--- src/rtl/ls163_sync_counter_pkg.sv ---
// Shared constants and priority-action encoding for the LS163 counter emulation.
package ls163_sync_counter_pkg;
   localparam int LS163_WIDTH = 4;
   localparam logic [LS163_WIDTH-1:0] LS163_TC = {LS163_WIDTH{1'b1}};

   typedef enum logic [1:0] {
      ACT_CLR   = 2'd0,
      ACT_LOAD  = 2'd1,
      ACT_COUNT = 2'd2,
      ACT_HOLD  = 2'd3
   } ls163_act_e;

   // Clear beats load beats count; load ignores both enables.
   function automatic ls163_act_e ls163_action(input logic clr_n, input logic load_n,
                                               input logic enp, input logic ent);
      if (!clr_n)          return ACT_CLR;
      else if (!load_n)    return ACT_LOAD;
      else if (enp && ent) return ACT_COUNT;
      else                 return ACT_HOLD;
   endfunction
endpackage

--- src/rtl/ls163_next_state.sv ---
// Combinational next-Q selection for the LS163 counter.
module ls163_next_state
   import ls163_sync_counter_pkg::*;
#(
   parameter int WIDTH = LS163_WIDTH
) (
   input  logic             clr_n,
   input  logic             load_n,
   input  logic             enp,
   input  logic             ent,
   input  logic [WIDTH-1:0] d,
   input  logic [WIDTH-1:0] q,
   output logic [WIDTH-1:0] q_next,
   output ls163_act_e       act
);
   always_comb begin
      act    = ls163_action(clr_n, load_n, enp, ent);
      q_next = q;
      unique case (act)
         ACT_CLR:   q_next = '0;
         ACT_LOAD:  q_next = d;
         ACT_COUNT: q_next = q + WIDTH'(1);
         default:   q_next = q;
      endcase
   end
endmodule

--- src/rtl/ls163_sync_counter.sv ---
// SN74LS163A-style synchronous counter: async emulator reset, Q register, combinational RCO.
module ls163_sync_counter
   import ls163_sync_counter_pkg::*;
#(
   parameter int WIDTH = LS163_WIDTH
) (
   input  logic             CLK,
   input  logic             RST,
   input  logic             CLR_N,
   input  logic             LOAD_N,
   input  logic             ENP,
   input  logic             ENT,
   input  logic [WIDTH-1:0] D,
   output logic [WIDTH-1:0] Q,
   output logic             RCO
);
   logic [WIDTH-1:0] q_next;
   ls163_act_e       act;

   ls163_next_state #(.WIDTH(WIDTH)) u_next (
      .clr_n  (CLR_N),
      .load_n (LOAD_N),
      .enp    (ENP),
      .ent    (ENT),
      .d      (D),
      .q      (Q),
      .q_next (q_next),
      .act    (act)
   );

   always_ff @(posedge CLK or posedge RST) begin
      if (RST) Q <= '0;
      else     Q <= q_next;
   end

   assign RCO = ENT & (Q == {WIDTH{1'b1}});

   always_comb begin
      assert (!RCO || ENT);
   end

   // Snapshot taken mid-cycle; Q must not move again before the next rising edge.
   logic [WIDTH-1:0] q_mid;
   always_ff @(negedge CLK or posedge RST) begin
      if (RST) q_mid <= '0;
      else     q_mid <= Q;
   end

   a_q_edge_only: assert property (@(posedge CLK) disable iff (RST) Q == q_mid);

   c_clr:   cover property (@(posedge CLK) disable iff (RST) act == ACT_CLR);
   c_load:  cover property (@(posedge CLK) disable iff (RST) act == ACT_LOAD);
   c_count: cover property (@(posedge CLK) disable iff (RST) act == ACT_COUNT);
   c_hold:  cover property (@(posedge CLK) disable iff (RST) act == ACT_HOLD);
endmodule
--- config.mk ---
export PLATFORM = ihp-sg13g2
export DESIGN_NAME = ls163_sync_counter
export DESIGN_NICKNAME = d
export VERILOG_FILES = /design/src/rtl/ls163_sync_counter_pkg.sv /design/src/rtl/ls163_next_state.sv /design/src/rtl/ls163_sync_counter.sv
export SDC_FILE = /design/constraint.sdc
export NUM_CORES = 1
export LEC_CHECK = 0
export ABC_AREA = 1
export BUFFER_PORTS_ARGS = -buffer_cell sg13g2_buf_2
export CAP_MARGIN = 20
export CORE_AREA = 20 20 83 86
export CTS_CLUSTER_SIZE = 5
export DETAILED_ROUTE_END_ITERATION = 8
export DIE_AREA = 0 0 103 106
export MAX_ROUTING_LAYER = Metal4
export REMOVE_ABC_BUFFERS = 1
export SYNTH_ARGS = -nofsm -noshare
export SYNTH_HDL_FRONTEND = slang
export SYNTH_SLANG_ARGS = --single-unit
--- constraint.sdc ---
create_clock -name CLK -period 0.9 [get_ports CLK]
set_input_delay 0.045 -clock CLK [delete_from_list [all_inputs] [get_ports CLK]]
set_output_delay 0.045 -clock CLK [all_outputs]
set_load 0.02 [all_outputs]
--- ihp-sg13g2_excerpts/config.mk ---
# Excerpt of ihp-sg13g2/config.mk
# The design's config.mk overrides what is set with ?=.
export DONT_USE_CELLS += \
sg13g2_lgcp_1 \
sg13g2_sighold \
sg13g2_slgcp_1 \
sg13g2_dfrbp_2
export IO_PLACER_V ?= Metal2
export IO_PLACER_H ?= Metal3
export MIN_ROUTING_LAYER    ?= Metal2
export MAX_ROUTING_LAYER    ?= Metal5
--- ihp-sg13g2_excerpts/tech.lef ---
# Excerpt of ihp-sg13g2/lef/sg13g2_tech.lef
LAYER Metal1
  TYPE ROUTING ;
  DIRECTION HORIZONTAL ;
  PITCH 0.42 ;
  WIDTH 0.16 ;
END Metal1
LAYER Metal2
  TYPE ROUTING ;
  DIRECTION VERTICAL ;
  PITCH 0.48 ;
  WIDTH 0.20 ;
END Metal2
LAYER Metal3
  TYPE ROUTING ;
  DIRECTION HORIZONTAL ;
  PITCH 0.42 ;
  WIDTH 0.20 ;
END Metal3
LAYER Metal4
  TYPE ROUTING ;
  DIRECTION VERTICAL ;
  PITCH 0.48 ;
  WIDTH 0.20 ;
END Metal4
LAYER Metal5
  TYPE ROUTING ;
  DIRECTION HORIZONTAL ;
  PITCH 0.42 ;
  WIDTH 0.20 ;
END Metal5
# Excerpt of ihp-sg13g2/lef/sg13g2_stdcell.lef
SITE CoreSite
  CLASS CORE ;
  SIZE 0.48 BY 3.78 ;
END CoreSite
--- ihp-sg13g2_excerpts/setRC.tcl ---
# Excerpt of ihp-sg13g2/setRC.tcl
# Resistance in kohm and capacitance in pF, per um of wire. Final timing uses extracted values instead.
set_layer_rc -layer Metal2 -resistance 2.53519E-03 -capacitance 1.69121E-04
set_layer_rc -layer Metal3 -resistance 1.54329E-03 -capacitance 1.82832E-04
set_layer_rc -layer Metal4 -resistance 6.31424E-04 -capacitance 1.66454E-04
set_layer_rc -layer Metal5 -resistance 6.84051E-04 -capacitance 8.57431E-05
set_wire_rc -signal -resistance 2.07259E-03 -capacitance 1.73072E-04
set_wire_rc -clock -resistance 2.48603E-03 -capacitance 1.44812E-04
--- ihp-sg13g2_excerpts/cells.lib ---
/* Excerpt of the cell library that the flow read, with its values unchanged. Cells: for some kinds
   of gate, the type with the most total area after synthesis of run 1. Some cells of the worst
   setup path after synthesis of run 1 are included. Some of that path's arcs have their delay
   table, with only the index points near the path's slews and loads. Other cells, attributes and
   tables are omitted. */
/* ihp-sg13g2/lib/sg13g2_stdcell_typ_1p20V_25C.lib */
library (sg13g2_stdcell_typ_1p20V_25C) {
  delay_model : table_lookup;
  capacitive_load_unit (1,pf);
  leakage_power_unit : "1pW";
  time_unit : "1ns";
  voltage_unit : "1V";
  input_threshold_pct_fall : 50;
  input_threshold_pct_rise : 50;
  nom_temperature : 25;
  nom_voltage : 1.2;
  output_threshold_pct_fall : 50;
  output_threshold_pct_rise : 50;
  slew_lower_threshold_pct_fall : 20;
  slew_lower_threshold_pct_rise : 20;
  slew_upper_threshold_pct_fall : 80;
  slew_upper_threshold_pct_rise : 80;
  operating_conditions (sg13g2_stdcell_typ_1p20V_25C) {
    process : 1;
    temperature : 25;
    voltage : 1.2;
  }
  lu_table_template (TIMING_DELAY_7x7ds1) {
    variable_1 : input_net_transition;
    variable_2 : total_output_net_capacitance;
  }
  cell (sg13g2_dfrbpq_1) {
    area : 48.9888;
    cell_leakage_power : 510.516;
    pin (Q) {
      direction : "output";
      function : "IQ";
      max_capacitance : 0.3;
      timing () {
        related_pin : "CLK";
        timing_sense : non_unate;
        timing_type : rising_edge;
        cell_rise (TIMING_DELAY_7x7ds1) {
          index_1 ("0.0186, 0.0966");
          index_2 ("0.0234, 0.039, 0.0648");
          values ( \
            "0.221556, 0.264872, 0.336742", \
            "0.259702, 0.303134, 0.374646" \
          );
        }
      }
    }
    pin (CLK) {
      direction : "input";
      capacitance : 0.00276968;
      rise_capacitance : 0.00296935;
      fall_capacitance : 0.00253673;
    }
    pin (D) {
      direction : "input";
      capacitance : 0.00141962;
      rise_capacitance : 0.00140953;
      fall_capacitance : 0.00142972;
    }
    pin (RESET_B) {
      direction : "input";
      capacitance : 0.00508666;
      rise_capacitance : 0.00509659;
      fall_capacitance : 0.00507838;
    }
    ff (IQ,IQN) {
      clear : "RESET_B'";
      clocked_on : "CLK";
      next_state : "D";
    }
  }
  cell (sg13g2_inv_1) {
    area : 5.4432;
    cell_leakage_power : 63.0032;
    pin (Y) {
      direction : "output";
      function : "!(A)";
      max_capacitance : 0.3;
    }
    pin (A) {
      direction : "input";
      capacitance : 0.00286745;
      rise_capacitance : 0.0029192;
      fall_capacitance : 0.00281571;
    }
  }
  cell (sg13g2_nand2_1) {
    area : 7.2576;
    pin (Y) {
      direction : "output";
      function : "!(A*B)";
      max_capacitance : 0.3;
      timing () {
        related_pin : "A";
        timing_sense : negative_unate;
        timing_type : combinational;
        cell_rise (TIMING_DELAY_7x7ds1) {
          index_1 ("0.0186, 0.0966");
          index_2 ("0.001, 0.0234");
          values ( \
            "0.022718, 0.0868603", \
            "0.0437056, 0.129513" \
          );
        }
      }
    }
    pin (A) {
      direction : "input";
      capacitance : 0.00288593;
      rise_capacitance : 0.00292764;
      fall_capacitance : 0.00284422;
    }
    pin (B) {
      direction : "input";
      capacitance : 0.00297812;
      rise_capacitance : 0.00309603;
      fall_capacitance : 0.0028602;
    }
  }
  cell (sg13g2_nand3_1) {
    area : 9.072;
    cell_leakage_power : 87.1848;
    pin (Y) {
      direction : "output";
      function : "!(A*B*C)";
      max_capacitance : 0.3;
      timing () {
        related_pin : "A";
        timing_sense : negative_unate;
        timing_type : combinational;
        cell_rise (TIMING_DELAY_7x7ds1) {
          index_1 ("0.0186, 0.0966");
          index_2 ("0.001, 0.0234");
          values ( \
            "0.0256186, 0.0893872", \
            "0.0492942, 0.132368" \
          );
        }
      }
      timing () {
        related_pin : "B";
        timing_sense : negative_unate;
        timing_type : combinational;
        cell_fall (TIMING_DELAY_7x7ds1) {
          index_1 ("0.0186, 0.0966, 0.174");
          index_2 ("0.001, 0.0234");
          values ( \
            "0.0533148, 0.188643", \
            "0.0793009, 0.223065", \
            "0.0964369, 0.254611" \
          );
        }
      }
    }
    pin (A) {
      direction : "input";
      capacitance : 0.00287977;
      rise_capacitance : 0.00291574;
      fall_capacitance : 0.0028438;
    }
    pin (B) {
      direction : "input";
      capacitance : 0.00300949;
      rise_capacitance : 0.00311491;
      fall_capacitance : 0.00290407;
    }
    pin (C) {
      direction : "input";
      capacitance : 0.00297917;
      rise_capacitance : 0.00310025;
      fall_capacitance : 0.00285809;
    }
  }
}
* Cells and area after synthesis of run 1, for the excerpt's cell types *
cells by type
  cell type                     count  area of all instances (µm²)
  dfrbpq_1                      4      196.0
  nand3_1                       12     108.9
  nand2_1                       8      58.1
  inv_1                         4      21.8
  types not in the excerpt (6)  7      74.4
  total                         35     459.0

* Cell delays on the worst setup path before layout of run 1 *
No wires, ideal clock.

start of the path
  kind = reg-to-reg
  launch clock arrival = 0.0000 ns

arcs
  cell type  pins      transitions   input slew (ns)  load capacitance (pF)  arc delay (ns)
  dfrbpq_1   CLK to Q  rise to rise  0.0000           0.0347                 0.2438
  nand3_1    C to Y    rise to fall  0.1483           0.0057                 0.1251
  nand2_1    A to Y    fall to rise  0.0895           0.0031                 0.0497
  nand3_1    B to Y    rise to fall  0.0378           0.0028                 0.0710
  nand3_1    A to Y    fall to rise  0.0564           0.0014                 0.0384

at the end point
  data arrival time = 0.5281 ns
  data required time = 0.7810 ns
  setup slack = 0.2530 ns

==> results of run 1 <==
==> cells by family (layout without fill, tap and decap cells) <==
group	after synthesis	after routing	synth area share, %
compound gates	1	1	3.16
buf+inv	4	21	4.74
flops	4	4	42.7
simple gates	26	26	49.4
==> worst max-delay path, delay by kind of cell (launching register included) <==
family,cells,cell delay [ns]
DFF,1,0.24
buffers and inverters,1,0.12
and+or+nand+nor,2,0.27
==> cells in the final DEF (no fill, tap or decap) <==
cell	netlist	routed
sg13g2_nor2_2	1	1
sg13g2_buf_2	0	17
sg13g2_nand2_1	8	8
sg13g2_a21oi_2	1	1
sg13g2_nand2b_1	2	2
sg13g2_nand4_1	1	1
sg13g2_dfrbpq_1	4	4
sg13g2_nand2_2	1	1
sg13g2_nand3_1	12	12
sg13g2_inv_1	4	4
sg13g2_nor2b_1	1	1
==> report_power, final <==
part           switching (mW)  internal, mW
combinational          0.0308        0.0260
sequential            0.00989         0.255
clock                  0.0409        0.0648
total                  0.0816         0.345
==> final cells by class <==
class,instances,share of cell area [%]
clock buffer,3,4.44
multi-input combinational,27,39.3
sequential,4,32.0
timing repair buffer,14,20.7
inverter,4,3.55
==> stage by stage <==
| stage | cell area [µm²] | instances | util [%] | power, mW | hold WS (ns) |
|---|---|---|---|---|---|
| floorplan | 459 | 35 | - | 0.291 | 0.176 |
| global placement | 586 | 49 | 15.5 | 0.322 | 0.248 |
| detailed placement | 586 | 49 | 15.5 | 0.323 | 0.261 |
| CTS | 613 | 52 | 16.3 | 0.431 | 0.118 |
| global route | 613 | 52 | 16.3 | 0.446 | 0.130 |
| finish | 613 | 52 | 16.3 | 0.427 | 0.117 |
==> path summary, 6_finish.rpt <==
kind	start	to	slack, ns
max in group asynchronous	RST	Q[3]	0.70
min in group asynchronous	RST	Q[0]	0.18
worst max register to register	Q[0]	Q[3]	0.22
worst min-delay path	D[2]	Q[2]	0.12
worst min register to register	Q[3]	Q[3]	0.36
worst max-delay path	Q[0]	RCO	0.1
==> per-layer routing <==
layer,GRT usage [%],routed length [µm],up-vias,share of wire (%)
Metal1,-,-,155,-
Metal2,3.45,462,121,38
Metal3,3.82,745,2,62
Metal4,0,2,0,0.17
Metal5,-,0,-,0
==> flow_results.org, run 1 <==
** Outcome
- Run status :: finished clean

** Power and ir drop
- Power Density :: 697 mW/mm²
- Worst VDD drop :: 1810 µV
- Leakage component of the power :: 198 nW

** CTS
- CTS Hold Bufs :: 0
- Number of H-tree branching levels :: 1
- Gates resized during post-CTS repair numbered 0.
- Clock latency on the worst-skew pair :: 0.13 ns
- The clock passes through at most 2 buffers.
- Clock Sink Count :: 4
- In this run, CTS created clock tree buffers numbering 3.
- Clock root buffer :: sg13g2_buf_2
- After clock tree synthesis, the clock-pin slew on the worst setup and hold paths is 0.03 ns.
- CTS tree :: built
- Total setup buffers inserted after CTS :: 0

** Cells and area
- The final layout contains 64 nets.
- Register name with the most flops :: Q
- Registers take 196 µm².
- The register with the most flip-flops in the layout has 4 of them.
- Number of fill cells :: 287
- Share of final-layout standard cells stronger than drive strength 1 :: 38.5%
- The largest registers in the layout are Q x4.
- The number of antenna diodes in the final layout is 0.
- P&R area growth vs syn :: 33.6%
- Multi-input gate area in the final layout :: 241 µm²

** Timing
- For the final database, setup skew stands at 0.000561 ns.
- Worst relative slew slack :: 94.7%
- Setup total negative slack on the finished layout was measured at 0 ns.
- The number of max-fanout violations in the final report is 0.
- Final number of max-transition violations :: 0
- Based on the critical path, the design can be clocked at up to 1250 MHz.
- The final hold violation count was 0.
- RSZ-0062 raised after global routing :: no
- Setup violations remaining at the end of the flow were counted as 0.
- Share of the clock period used by the worst path :: 89.1%
- Final worst-path setup slack :: 0.0982 ns
- For the pin with the worst max-slew slack, the measured transition is 0.134 ns.
- The routed design could run at a clock period as short as 0.802 ns.

** Synth
- Post-synthesis cell count :: 35
- In this run, distinct cell masters in the synthesized netlist total 10.
- In this run the mean area of a mapped cell was 13.1 µm².
- Synth top area cells :: sg13g2_dfrbpq_1 (43%), sg13g2_nand3_1 (24%), sg13g2_nand2_1 (13%), sg13g2_inv_1 (4.7%), sg13g2_nand2b_1 (4.0%)
- Library cell occupying the most area in the post-synthesis netlist :: sg13g2_dfrbpq_1
- Share of the synthesized area in the top cell type :: 42.7%
- In this run, synthesis produced a sequential element count of 4.
- Primary flip-flop cell chosen by synthesis mapping :: sg13g2_dfrbpq_1
- Sequential area share after synthesis :: 42.7%
- Synth top cells by count :: sg13g2_nand3_1 (12), sg13g2_nand2_1 (8), sg13g2_dfrbpq_1 (4), sg13g2_inv_1 (4), sg13g2_nand2b_1 (2)
- Area of the mapped netlist :: 459 µm²
- In the post-synthesis netlist, the cell with the most instances is sg13g2_nand3_1.
- Synth warn :: 1

** Setup path
- At the worst endpoint, the arrival time is 0.76 ns.
- The worst setup path is captured at a primary output.
- For this design, the slowest cell found on the critical path is sg13g2_dfrbpq_1.
- Worst path required time :: 0.85 ns
- Depth of the worst register-to-register path :: 3
- Setup Crit Path Kind :: reg -> out
- Walking the worst path, the cells encountered are nand4_1, nor2b_1, buf_2.
- Largest fanout on the critical path :: 6
- STA classifies the critical path startpoint as a flop.
- On the worst path, the slowest cell contributes a delay of 0.24 ns.

** Placement
- HPWL after detailed placement :: 1050 µm
- During placement, the flow inserted port buffers numbering 14.
- Worst slack after detailed placement :: 0.243 ns
- At the end of routability-driven placement, the weighted congestion stood at 0.687.

** Routing
- Initial DRC Count :: 22
- Pre-Repair DR Iteration Count :: 2
- The count of nets left with antenna violations once routing finished came out at 0.
- Sum of routed wire length over all layers :: 1210 µm
- Via-per-instance ratio :: 5.35
- DRC errors left :: 0
- Via count :: 278
- After detailed routing, the average wire length per cell comes to 23.3 µm.

** Die
- Floorplan row count :: 16
- 15 I/O pins were placed.
- For this floorplan the total number of well-tap instances is 0.
- Placeable core region :: 0.00377 mm²
- Once the floorplan was initialized, standard cells occupied 12.2% of the core.
- Die Y-Extent :: 106 µm
- In this run the horizontal extent of the chip is 103 µm.
- Area of the die :: 0.0109 mm²

** Global routing
- Overall overflow remaining after global route :: 0
- Pin count of the biggest net entering global routing :: 7
- All-layer global routing usage :: 2.59%
- Initial antenna violation count :: 0
- The number of global-route vias before repair was 321.
- First-pass GRT wire length :: 1990 µm

** Hold path
- Depth of the worst hold-timing path :: 3
- Hold Path Class :: in -> reg

** Flow run
- The tool flagged a number of max-cap violations equal to 0.
Power figures use the tool's default switching activity.
==> run 2: changes to the inputs <==
==> constraint.sdc (replaced) <==
create_clock -name CLK -period 0.8 [get_ports CLK]
set_input_delay 0.04 -clock CLK [delete_from_list [all_inputs] [get_ports CLK]]
set_output_delay 0.04 -clock CLK [all_outputs]
set_load 0.02 [all_outputs]
==> run 2 against run 1 <==
Against the previous run: hold slack got worse by 0.0050 ns; critical endpoint unchanged; clock power up 13%; clock-buffer cell count stayed put.
==> flow_results.org, run 2 (synthesis gave the netlist of run 1 again) <==
** Timing
- The hold slack is 0.112 ns (-0.00500 ns).
- Final critical-path required period :: 0.742 ns
- Based on the critical path, the design can be clocked at up to 1350 MHz.
- Worst relative slew slack :: 94.5% (-0.16 points)
- Final number of max-transition violations :: 0 (unchanged)
- Fin Clk Skew :: 0.000882 ns (+0.000321 ns)
- Total count of hold-check failures in the final report :: 0 (unchanged)
- The transition time at the pin with the least slew margin came to 0.138 ns (+0.00406 ns).
- Post-Route Setup TNS :: 0 ns (unchanged)
- The worst path uses 92.8% of the clock period.
- Number of max-fanout violations in the final report :: 0 (unchanged)
- Number of setup violations in the final report :: 0 (unchanged)

** Die
- Area of the die :: 0.0109 mm² (unchanged)
- The number of cell rows is 16 (unchanged).
- Placeable core region :: 0.00377 mm² (unchanged)
- The count of pins on the block boundary came to 15 (unchanged).
- The number of well taps was 0 (unchanged).
- Initial Util :: 12.2% (unchanged)
- The height of the die was 106 µm (unchanged).
- The die width is 103 µm (unchanged).

** Routing
- The initial detailed-routing violation count is 23 (+4.5%).
- The detailed-routed wire length on Metal3 is 743 µm (-0.27%).
- Pre-Repair DR Iteration Count :: 4 (+2)
- The count of unresolved DRC violations after routing came to 0 (unchanged).
- The number of nets still failing antenna checks after routing came to 0 (unchanged).
- Via count :: 280 (+0.72%)
- Routed Metal4 length :: 0 µm (-100%)
- The routed wire length per instance came to 22.9 µm (-1.5%).
- The detail-routed via count per cell came to 5.19 (-3.0%).
- Routed Metal2 length :: 495 µm (+7.1%)
- The total routed wirelength is 1240 µm (+2.3%).

** CTS
- TritonCTS built the clock tree.
- In this run the clock root is driven by a sg13g2_buf_2.
- The buffer depth of the longest clock path was 2 (unchanged).
- Clock Sink Count :: 4 (unchanged)
- The clock slew seen by the registers of the worst setup and hold paths came to 0.03 ns (about the same).
- Clock latency on the worst-skew pair :: 0.13 ns (about the same)
- Num CTS Buffers :: 3 (unchanged)
- Number of H-tree branching levels :: 1 (unchanged)

** Setup path
- Cell class contributing the biggest share of worst-path delay :: simple AND/OR/NAND/NOR gates
- Slowest stage cell, crit path :: sg13g2_dfrbpq_2
- CP max stage delay :: 0.20 ns (-0.04 ns)
- The data arrival at the endpoint of the critical path came to 0.70 ns (-0.06 ns).
- Depth of the worst register-to-register path :: 4 (+1)
- Sort of element at the end of the critical path :: primary output
- Worst path required time :: 0.76 ns (-0.09 ns)
- The critical path depth is 3 (unchanged).
- The buffer and inverter count on the worst path came to 1 (unchanged).
- CP Cell Sequence :: nand4_1, nor2b_1, buf_2
- The critical path is of the reg -> out type.
- The maximum fanout encountered on the critical timing path was 4 (-2).
- STA classifies the critical path startpoint as a flop.

** Power and ir drop
- The power density of the placed cells was 766 mW/mm² (+10%).
- Worst VDD drop :: 1970 µV (+8.9%)
- Share of power burned in registers :: 61.7% (-0.2 points)
- The switching fraction of total power came to 19.0% (-0.10 points).
- The leakage power summed over all cells was 197 nW (-0.34%).
- The part of the power in combinational logic is 13.7% (+0.4 points).
- The fraction of power consumed by the clock network is 24.6% (-0.2 points).
- The internal power consumption was 0.394 mW (+14%).
- Sw power :: 0.0925 mW (+13%)

** Global routing
- First-pass GRT wire length :: 1990 µm (unchanged)
- The total global routing track utilization came to 2.59% (unchanged).
- Initial antenna violation count :: 0 (unchanged)
- Pin count of the biggest net entering global routing :: 7 (unchanged)
- Number of global-route vias before repair :: 321 (unchanged)
- The global route total overflow came to 0 (unchanged).

** Cells and area
- Biggest regs :: Q x4
- Flip-flop count of the largest register, all copies and words added :: 4 (unchanged)
- Number of fill cells :: 284 (-1.0%)
- P&R area growth vs syn :: 38.3%
- The net total in the final layout was 66 (+3.1%).
- The area taken by flip-flops and latches is 203 µm² (+3.7%).
- Leaving out fill and tap cells, the most frequent cell in the layout is sg13g2_buf_2.
- The number of diodes added for antenna fixing was 0 (unchanged).
- Top library cells by usage in the layout, fill and taps aside :: sg13g2_buf_2 (17), sg13g2_nand3_1 (12), sg13g2_nand2_1 (8)
- Share of final-layout standard cells stronger than drive strength 1 :: 44.4% (+6.0 points)
- The post-route core utilization is 16.8% (+0.58 points).
- The area of the multi-input gates is 241 µm² (unchanged).
- Counting flops per register, the top entry is Q.

** Flow run
- Reported max-cap violation count :: 0 (unchanged)

** Hold path
- Depth of the worst hold-timing path :: 3 (unchanged)
- The tightest min-delay check is of the in -> reg type.

** Placement
- The port buffer count came to 14 (unchanged).
- The detailed-placement wirelength estimate was 1050 µm (unchanged).
- The global placement routability congestion came to 0.687 (unchanged).

** Outcome
- Run status :: finished clean
## run 2: power by group through the flow
stage	Sequential [mW]	Combinational, mW	Clock [mW]
after floorplan	0.304	0.0232	0
after detailed placement	0.299	0.0644	0
after global placement	0.298	0.0633	0
after global routing	0.303	0.0745	0.131
final	0.300	0.0667	0.120
after CTS	0.297	0.0645	0.123
## run 2: worst register-to-register path: stages (launching register included)
cell and delay (ns):
sg13g2_dfrbpq_2 0.20, sg13g2_nand4_1 0.16, sg13g2_buf_1 0.10, sg13g2_nand3_1 0.04, sg13g2_nand3_1 0.06
## run 2: timing repair
item / in CTS / in global routing
gates resized for setup: 0 / 4
hold buffers: 0 / 0
setup buffers: 0 / 2
setup endpoints to repair: 0 / 1
## run 2: layer usage
layer / GRT usage [%] / share of wire (%)
Metal4: 0 / 0
Metal3: 3.82 / 60
Metal2: 3.45 / 40
Metal5: - / 0
## run 2: per-stage QoR
step | instance area [µm²] | total power [mW] | cells | worst slack [ns]
after floorplan | 459 | 0.327 | 35 | 0.153
after global placement | 586 | 0.362 | 49 | 0.166
after detailed placement | 586 | 0.364 | 49 | 0.143
after CTS | 613 | 0.485 | 52 | 0.00445
after global routing | 635 | 0.508 | 54 | -0.0132
final | 635 | 0.487 | 54 | 0.0577
## run 2: layout make-up
class	instances	area share, %
inverters	4	3.43
flip-flops and latches	4	32.0
clock buffers	3	4.29
repair buffers	16	22.3
multi-input cells	27	38.0
## run 2: worst paths after layout
check | startpoint | to | slack [ns]
setup / recovery | Q[1] | RCO | 0.06
hold / removal | D[2] | Q[2] | 0.11
setup reg to reg | Q[1] | Q[3] | 0.12
hold reg to reg | Q[2] | Q[2] | 0.34
max in group asynchronous | RST | Q[3] | 0.60
min in group asynchronous | RST | Q[0] | 0.18
==> run 3: changes to the inputs <==
--- a/config.mk
+++ b/config.mk
@@ -8,11 +8,12 @@
 export ABC_AREA = 1
 export BUFFER_PORTS_ARGS = -buffer_cell sg13g2_buf_2
 export CAP_MARGIN = 20
-export CORE_AREA = 20 20 83 86
+export CORE_AREA = 25 25 88 91
 export CTS_CLUSTER_SIZE = 5
 export DETAILED_ROUTE_END_ITERATION = 8
-export DIE_AREA = 0 0 103 106
+export DIE_AREA = 0 0 113 116
 export MAX_ROUTING_LAYER = Metal4
+export PLACE_DENSITY_LB_ADDON = 0.12
 export REMOVE_ABC_BUFFERS = 1
 export SYNTH_ARGS = -nofsm -noshare
 export SYNTH_HDL_FRONTEND = slang
==> run 3 against run 2 <==
Against the previous run: final cell count grew 1.9%; combinational power shrank 1%; die area grew 20%; worst setup slack lost 0.013 ns; largest power group unchanged; highest routed layer unchanged; sequential cell count is the same; non-clock buffer count grew 1; register-to-register slack lost 0.02 ns; maximum frequency shrank 1.7%; critical path type unchanged; hold slack lost 0.0019 ns; first-iteration DRC count shrank 65%.
==> flow_results.org, run 3 (synthesis gave the netlist of run 1 again) <==
** Routing
- Via count :: 280 (unchanged)
- The detail-routed via count per cell was 5.09 (-1.8%).
- The initial detailed-routing violation count came to 8 (-65%).
- Sum of routed wire length over all layers :: 1360 µm (+10%)
- Routed wire length per instance :: 24.8 µm (+8.2%)
- The count of unresolved DRC violations after routing was 0 (unchanged).
- Pre-Repair DR Iteration Count :: 2 (-2)
- Antenna Nets Post-Route :: 0 (unchanged)

** Cells and area
- The cell area after layout is 642 µm² (+1.1%).
- The net total in the final layout came to 67 (+1.5%).
- Multi-input gate area in the final layout :: 241 µm² (unchanged)
- Number of fill cells :: 313 (+10%)
- Most frequent standard cell in the layout excluding fill and tap cells :: sg13g2_buf_2
- Biggest regs :: Q x4
- # diodes :: 0 (unchanged)
- Top library cells by usage in the layout, fill and taps aside :: sg13g2_buf_2 (17), sg13g2_nand3_1 (12), sg13g2_nand2_1 (8)
- The final non-filler cell total was 55 (+1.9%).
- Q holds more flip-flops than any other register.
- The area taken by flip-flops and latches is 203 µm² (unchanged).
- The share of cells above drive strength 1 is 43.6% (-0.81 points).
- P&R area growth vs syn :: 39.9%
- The number of flip-flops under the largest register name is 4 (unchanged).

** Timing
- Final number of max-transition violations :: 0 (unchanged)
- The post-route worst setup slack is 0.0446 ns (-0.0132 ns).
- The post-route fraction of the period consumed by the critical path is 94.4% (+1.6 points).
- The transition time at the pin with the least slew margin is 0.150 ns (+0.0127 ns).
- The hold slack is 0.110 ns (-0.00188 ns).
- Worst relative slew slack :: 94.0% (-0.51 points)
- Number of setup violations in the final report :: 0 (unchanged)
- The worst setup skew after layout came to 0.000491 ns (-0.000391 ns).
- The number of max-fanout violations in the final report was 0 (unchanged).
- RSZ-0062 raised after global routing :: yes
- Total count of hold-check failures in the final report :: 0 (unchanged)
- Final critical-path required period :: 0.755 ns (+0.0132 ns)
- Fmax :: 1320 MHz (-1.7%)

** CTS
- Number of H-tree branching levels :: 1 (unchanged)
- Clock latency on the worst-skew pair :: 0.14 ns (about the same)
- Clock Sink Count :: 4 (unchanged)
- CTS Hold Bufs :: 0 (unchanged)
- In this run the clock root is driven by a sg13g2_buf_2.
- The CTS buffer count was 3 (unchanged).
- TritonCTS built the clock tree.
- Clock slew at reported path FFs :: 0.03 ns (about the same)
- Maximum number of buffers from clock root to sink :: 2 (unchanged)

** Placement
- Count of buffers inserted at the top-level ports :: 14 (unchanged)
- HPWL after detailed placement :: 1170 µm (+12%)
- Routability cong. :: 0.607 (-12%)
- The pre-CTS setup slack came to 0.125 ns (-0.0174 ns).
- The instance area at placement was 586 µm² (unchanged).
- The number of cells after detailed placement came to 49 (unchanged).

** Die
- The number of well taps came to 0 (unchanged).
- Placeable core region :: 0.00401 mm² (+6.2%)
- Die Y-Extent :: 116 µm (+9.4%)
- Number of I/O pins :: 15 (unchanged)
- Area of the die :: 0.0131 mm² (+20%)
- Floorplan row count :: 17 (+1)
- The die width came to 113 µm (+9.7%).
- The initial core utilization is 11.4% (-0.72 points).

** Setup path
- Setup Crit Path Kind :: reg -> out
- The worst setup path is captured at a primary output.
- Launching element of the worst setup path :: Q[1]
- Depth of the worst register-to-register path :: 4 (unchanged)
- The critical path required time was 0.76 ns (about the same).
- Startpoint of the worst-slack reg-to-reg timing path :: Q[1]
- Launching element type of the critical path :: flop
- The worst setup slack for register-to-register paths came to 0.10 ns (-0.02 ns).
- Cell class contributing the biggest share of worst-path delay :: simple AND/OR/NAND/NOR gates
- The data arrival at the endpoint of the critical path is 0.72 ns (+0.02 ns).
- Logic depth of the worst setup path including buffers :: 3 (unchanged)
- Largest fanout on the critical path :: 6 (+2)
- Worst r2r dst :: Q[3]
- The buffer and inverter count on the worst path was 1 (unchanged).
- Walking the worst path, the cells encountered are nand4_1, nor2b_1, buf_2.
- CP max stage delay :: 0.21 ns (about the same)
- Slowest stage cell, crit path :: sg13g2_dfrbpq_2

** Global routing
- Initial antenna violation count :: 0 (unchanged)
- Overall overflow remaining after global route :: 0 (unchanged)
- The total global routing track utilization is 2.08% (-0.50 points).
- First-pass GRT wire length :: 1930 µm (-3.3%)
- Number of global-route vias before repair :: 299 (-6.9%)
- The pin count of the biggest net entering global routing came to 7 (unchanged).

** Power and ir drop
- Overall Power :: 0.492 mW (+1.0%)
- The leakage power summed over all cells was 210 nW (+6.5%).
- The power density of the placed cells came to 766 mW/mm² (-0.13%).
- Worst VDD drop :: 1650 µV (-16%)

** Hold path
- The hold path depth was 3 (unchanged).
- End point of the most critical hold path :: Q[0]
- Worst hold start :: D[0]
- The min-delay analysis places its worst path in the category in -> reg.

** Outcome
- Run status :: finished clean

** Flow run
- Reported max-cap violation count :: 0 (unchanged)
## run 3: changes by cell type in the layout (fill, tap and decap cells not counted), sizes merged
cell | previous run | this run
buf | 19 | 20
## run 3: tightest hold or removal path, cell delays in order
cell	delay (ns)
sg13g2_buf_2	0.06
sg13g2_nand3_1	0.04
sg13g2_nand3_1	0.07
## run 3: cell type report
cell class                 instances  area share (%)
timing repair buffer              17            23.2
inverter                           4            3.39
clock buffer                       3            4.24
multi-input combinational         27            37.6
sequential                         4            31.6
## run 3: how the worst max path moves through the flow
| stage | endpoint | slack, ns |
|---|---|---|
| 6_report | RCO | 0.04 |
| 5_1_grt | RCO | -0.02 |
| 4_1_cts | RCO | 0.005 |
| 3_5_place_dp | Q[3] | 0.13 |
| 3_3_place_gp | Q[3] | 0.12 |
| 2_1_floorplan | Q[3] | 0.15 |
## run 3: through the flow
stage	TNS, ns	utilization, %
floorplan	0	-
global placement	0	14.6
detailed placement	0	14.6
CTS	0	15.3
global route	-0.0198	16.0
finish	0	16.0
## run 3: what timing repair did
item | CTS | global route
pin swaps | 1 | 1
setup buffers | 0 | 3
gates resized for setup | 1 | 3
setup endpoints to repair | 1 | 1
## run 3: layer usage
layer | global-route usage (%) | wire, µm | vias up
Metal3 | 3.25 | 818 | 0
Metal2 | 2.71 | 546 | 119
Metal4 | 0 | 0 | 0
Metal1 | - | - | 161
Metal5 | - | 0 | -
## run 3: power by group
part	internal (mW)	switching, mW
logic	0.0313	0.0344
registers	0.291	0.0103
clock network	0.0731	0.0518
total	0.395	0.0965
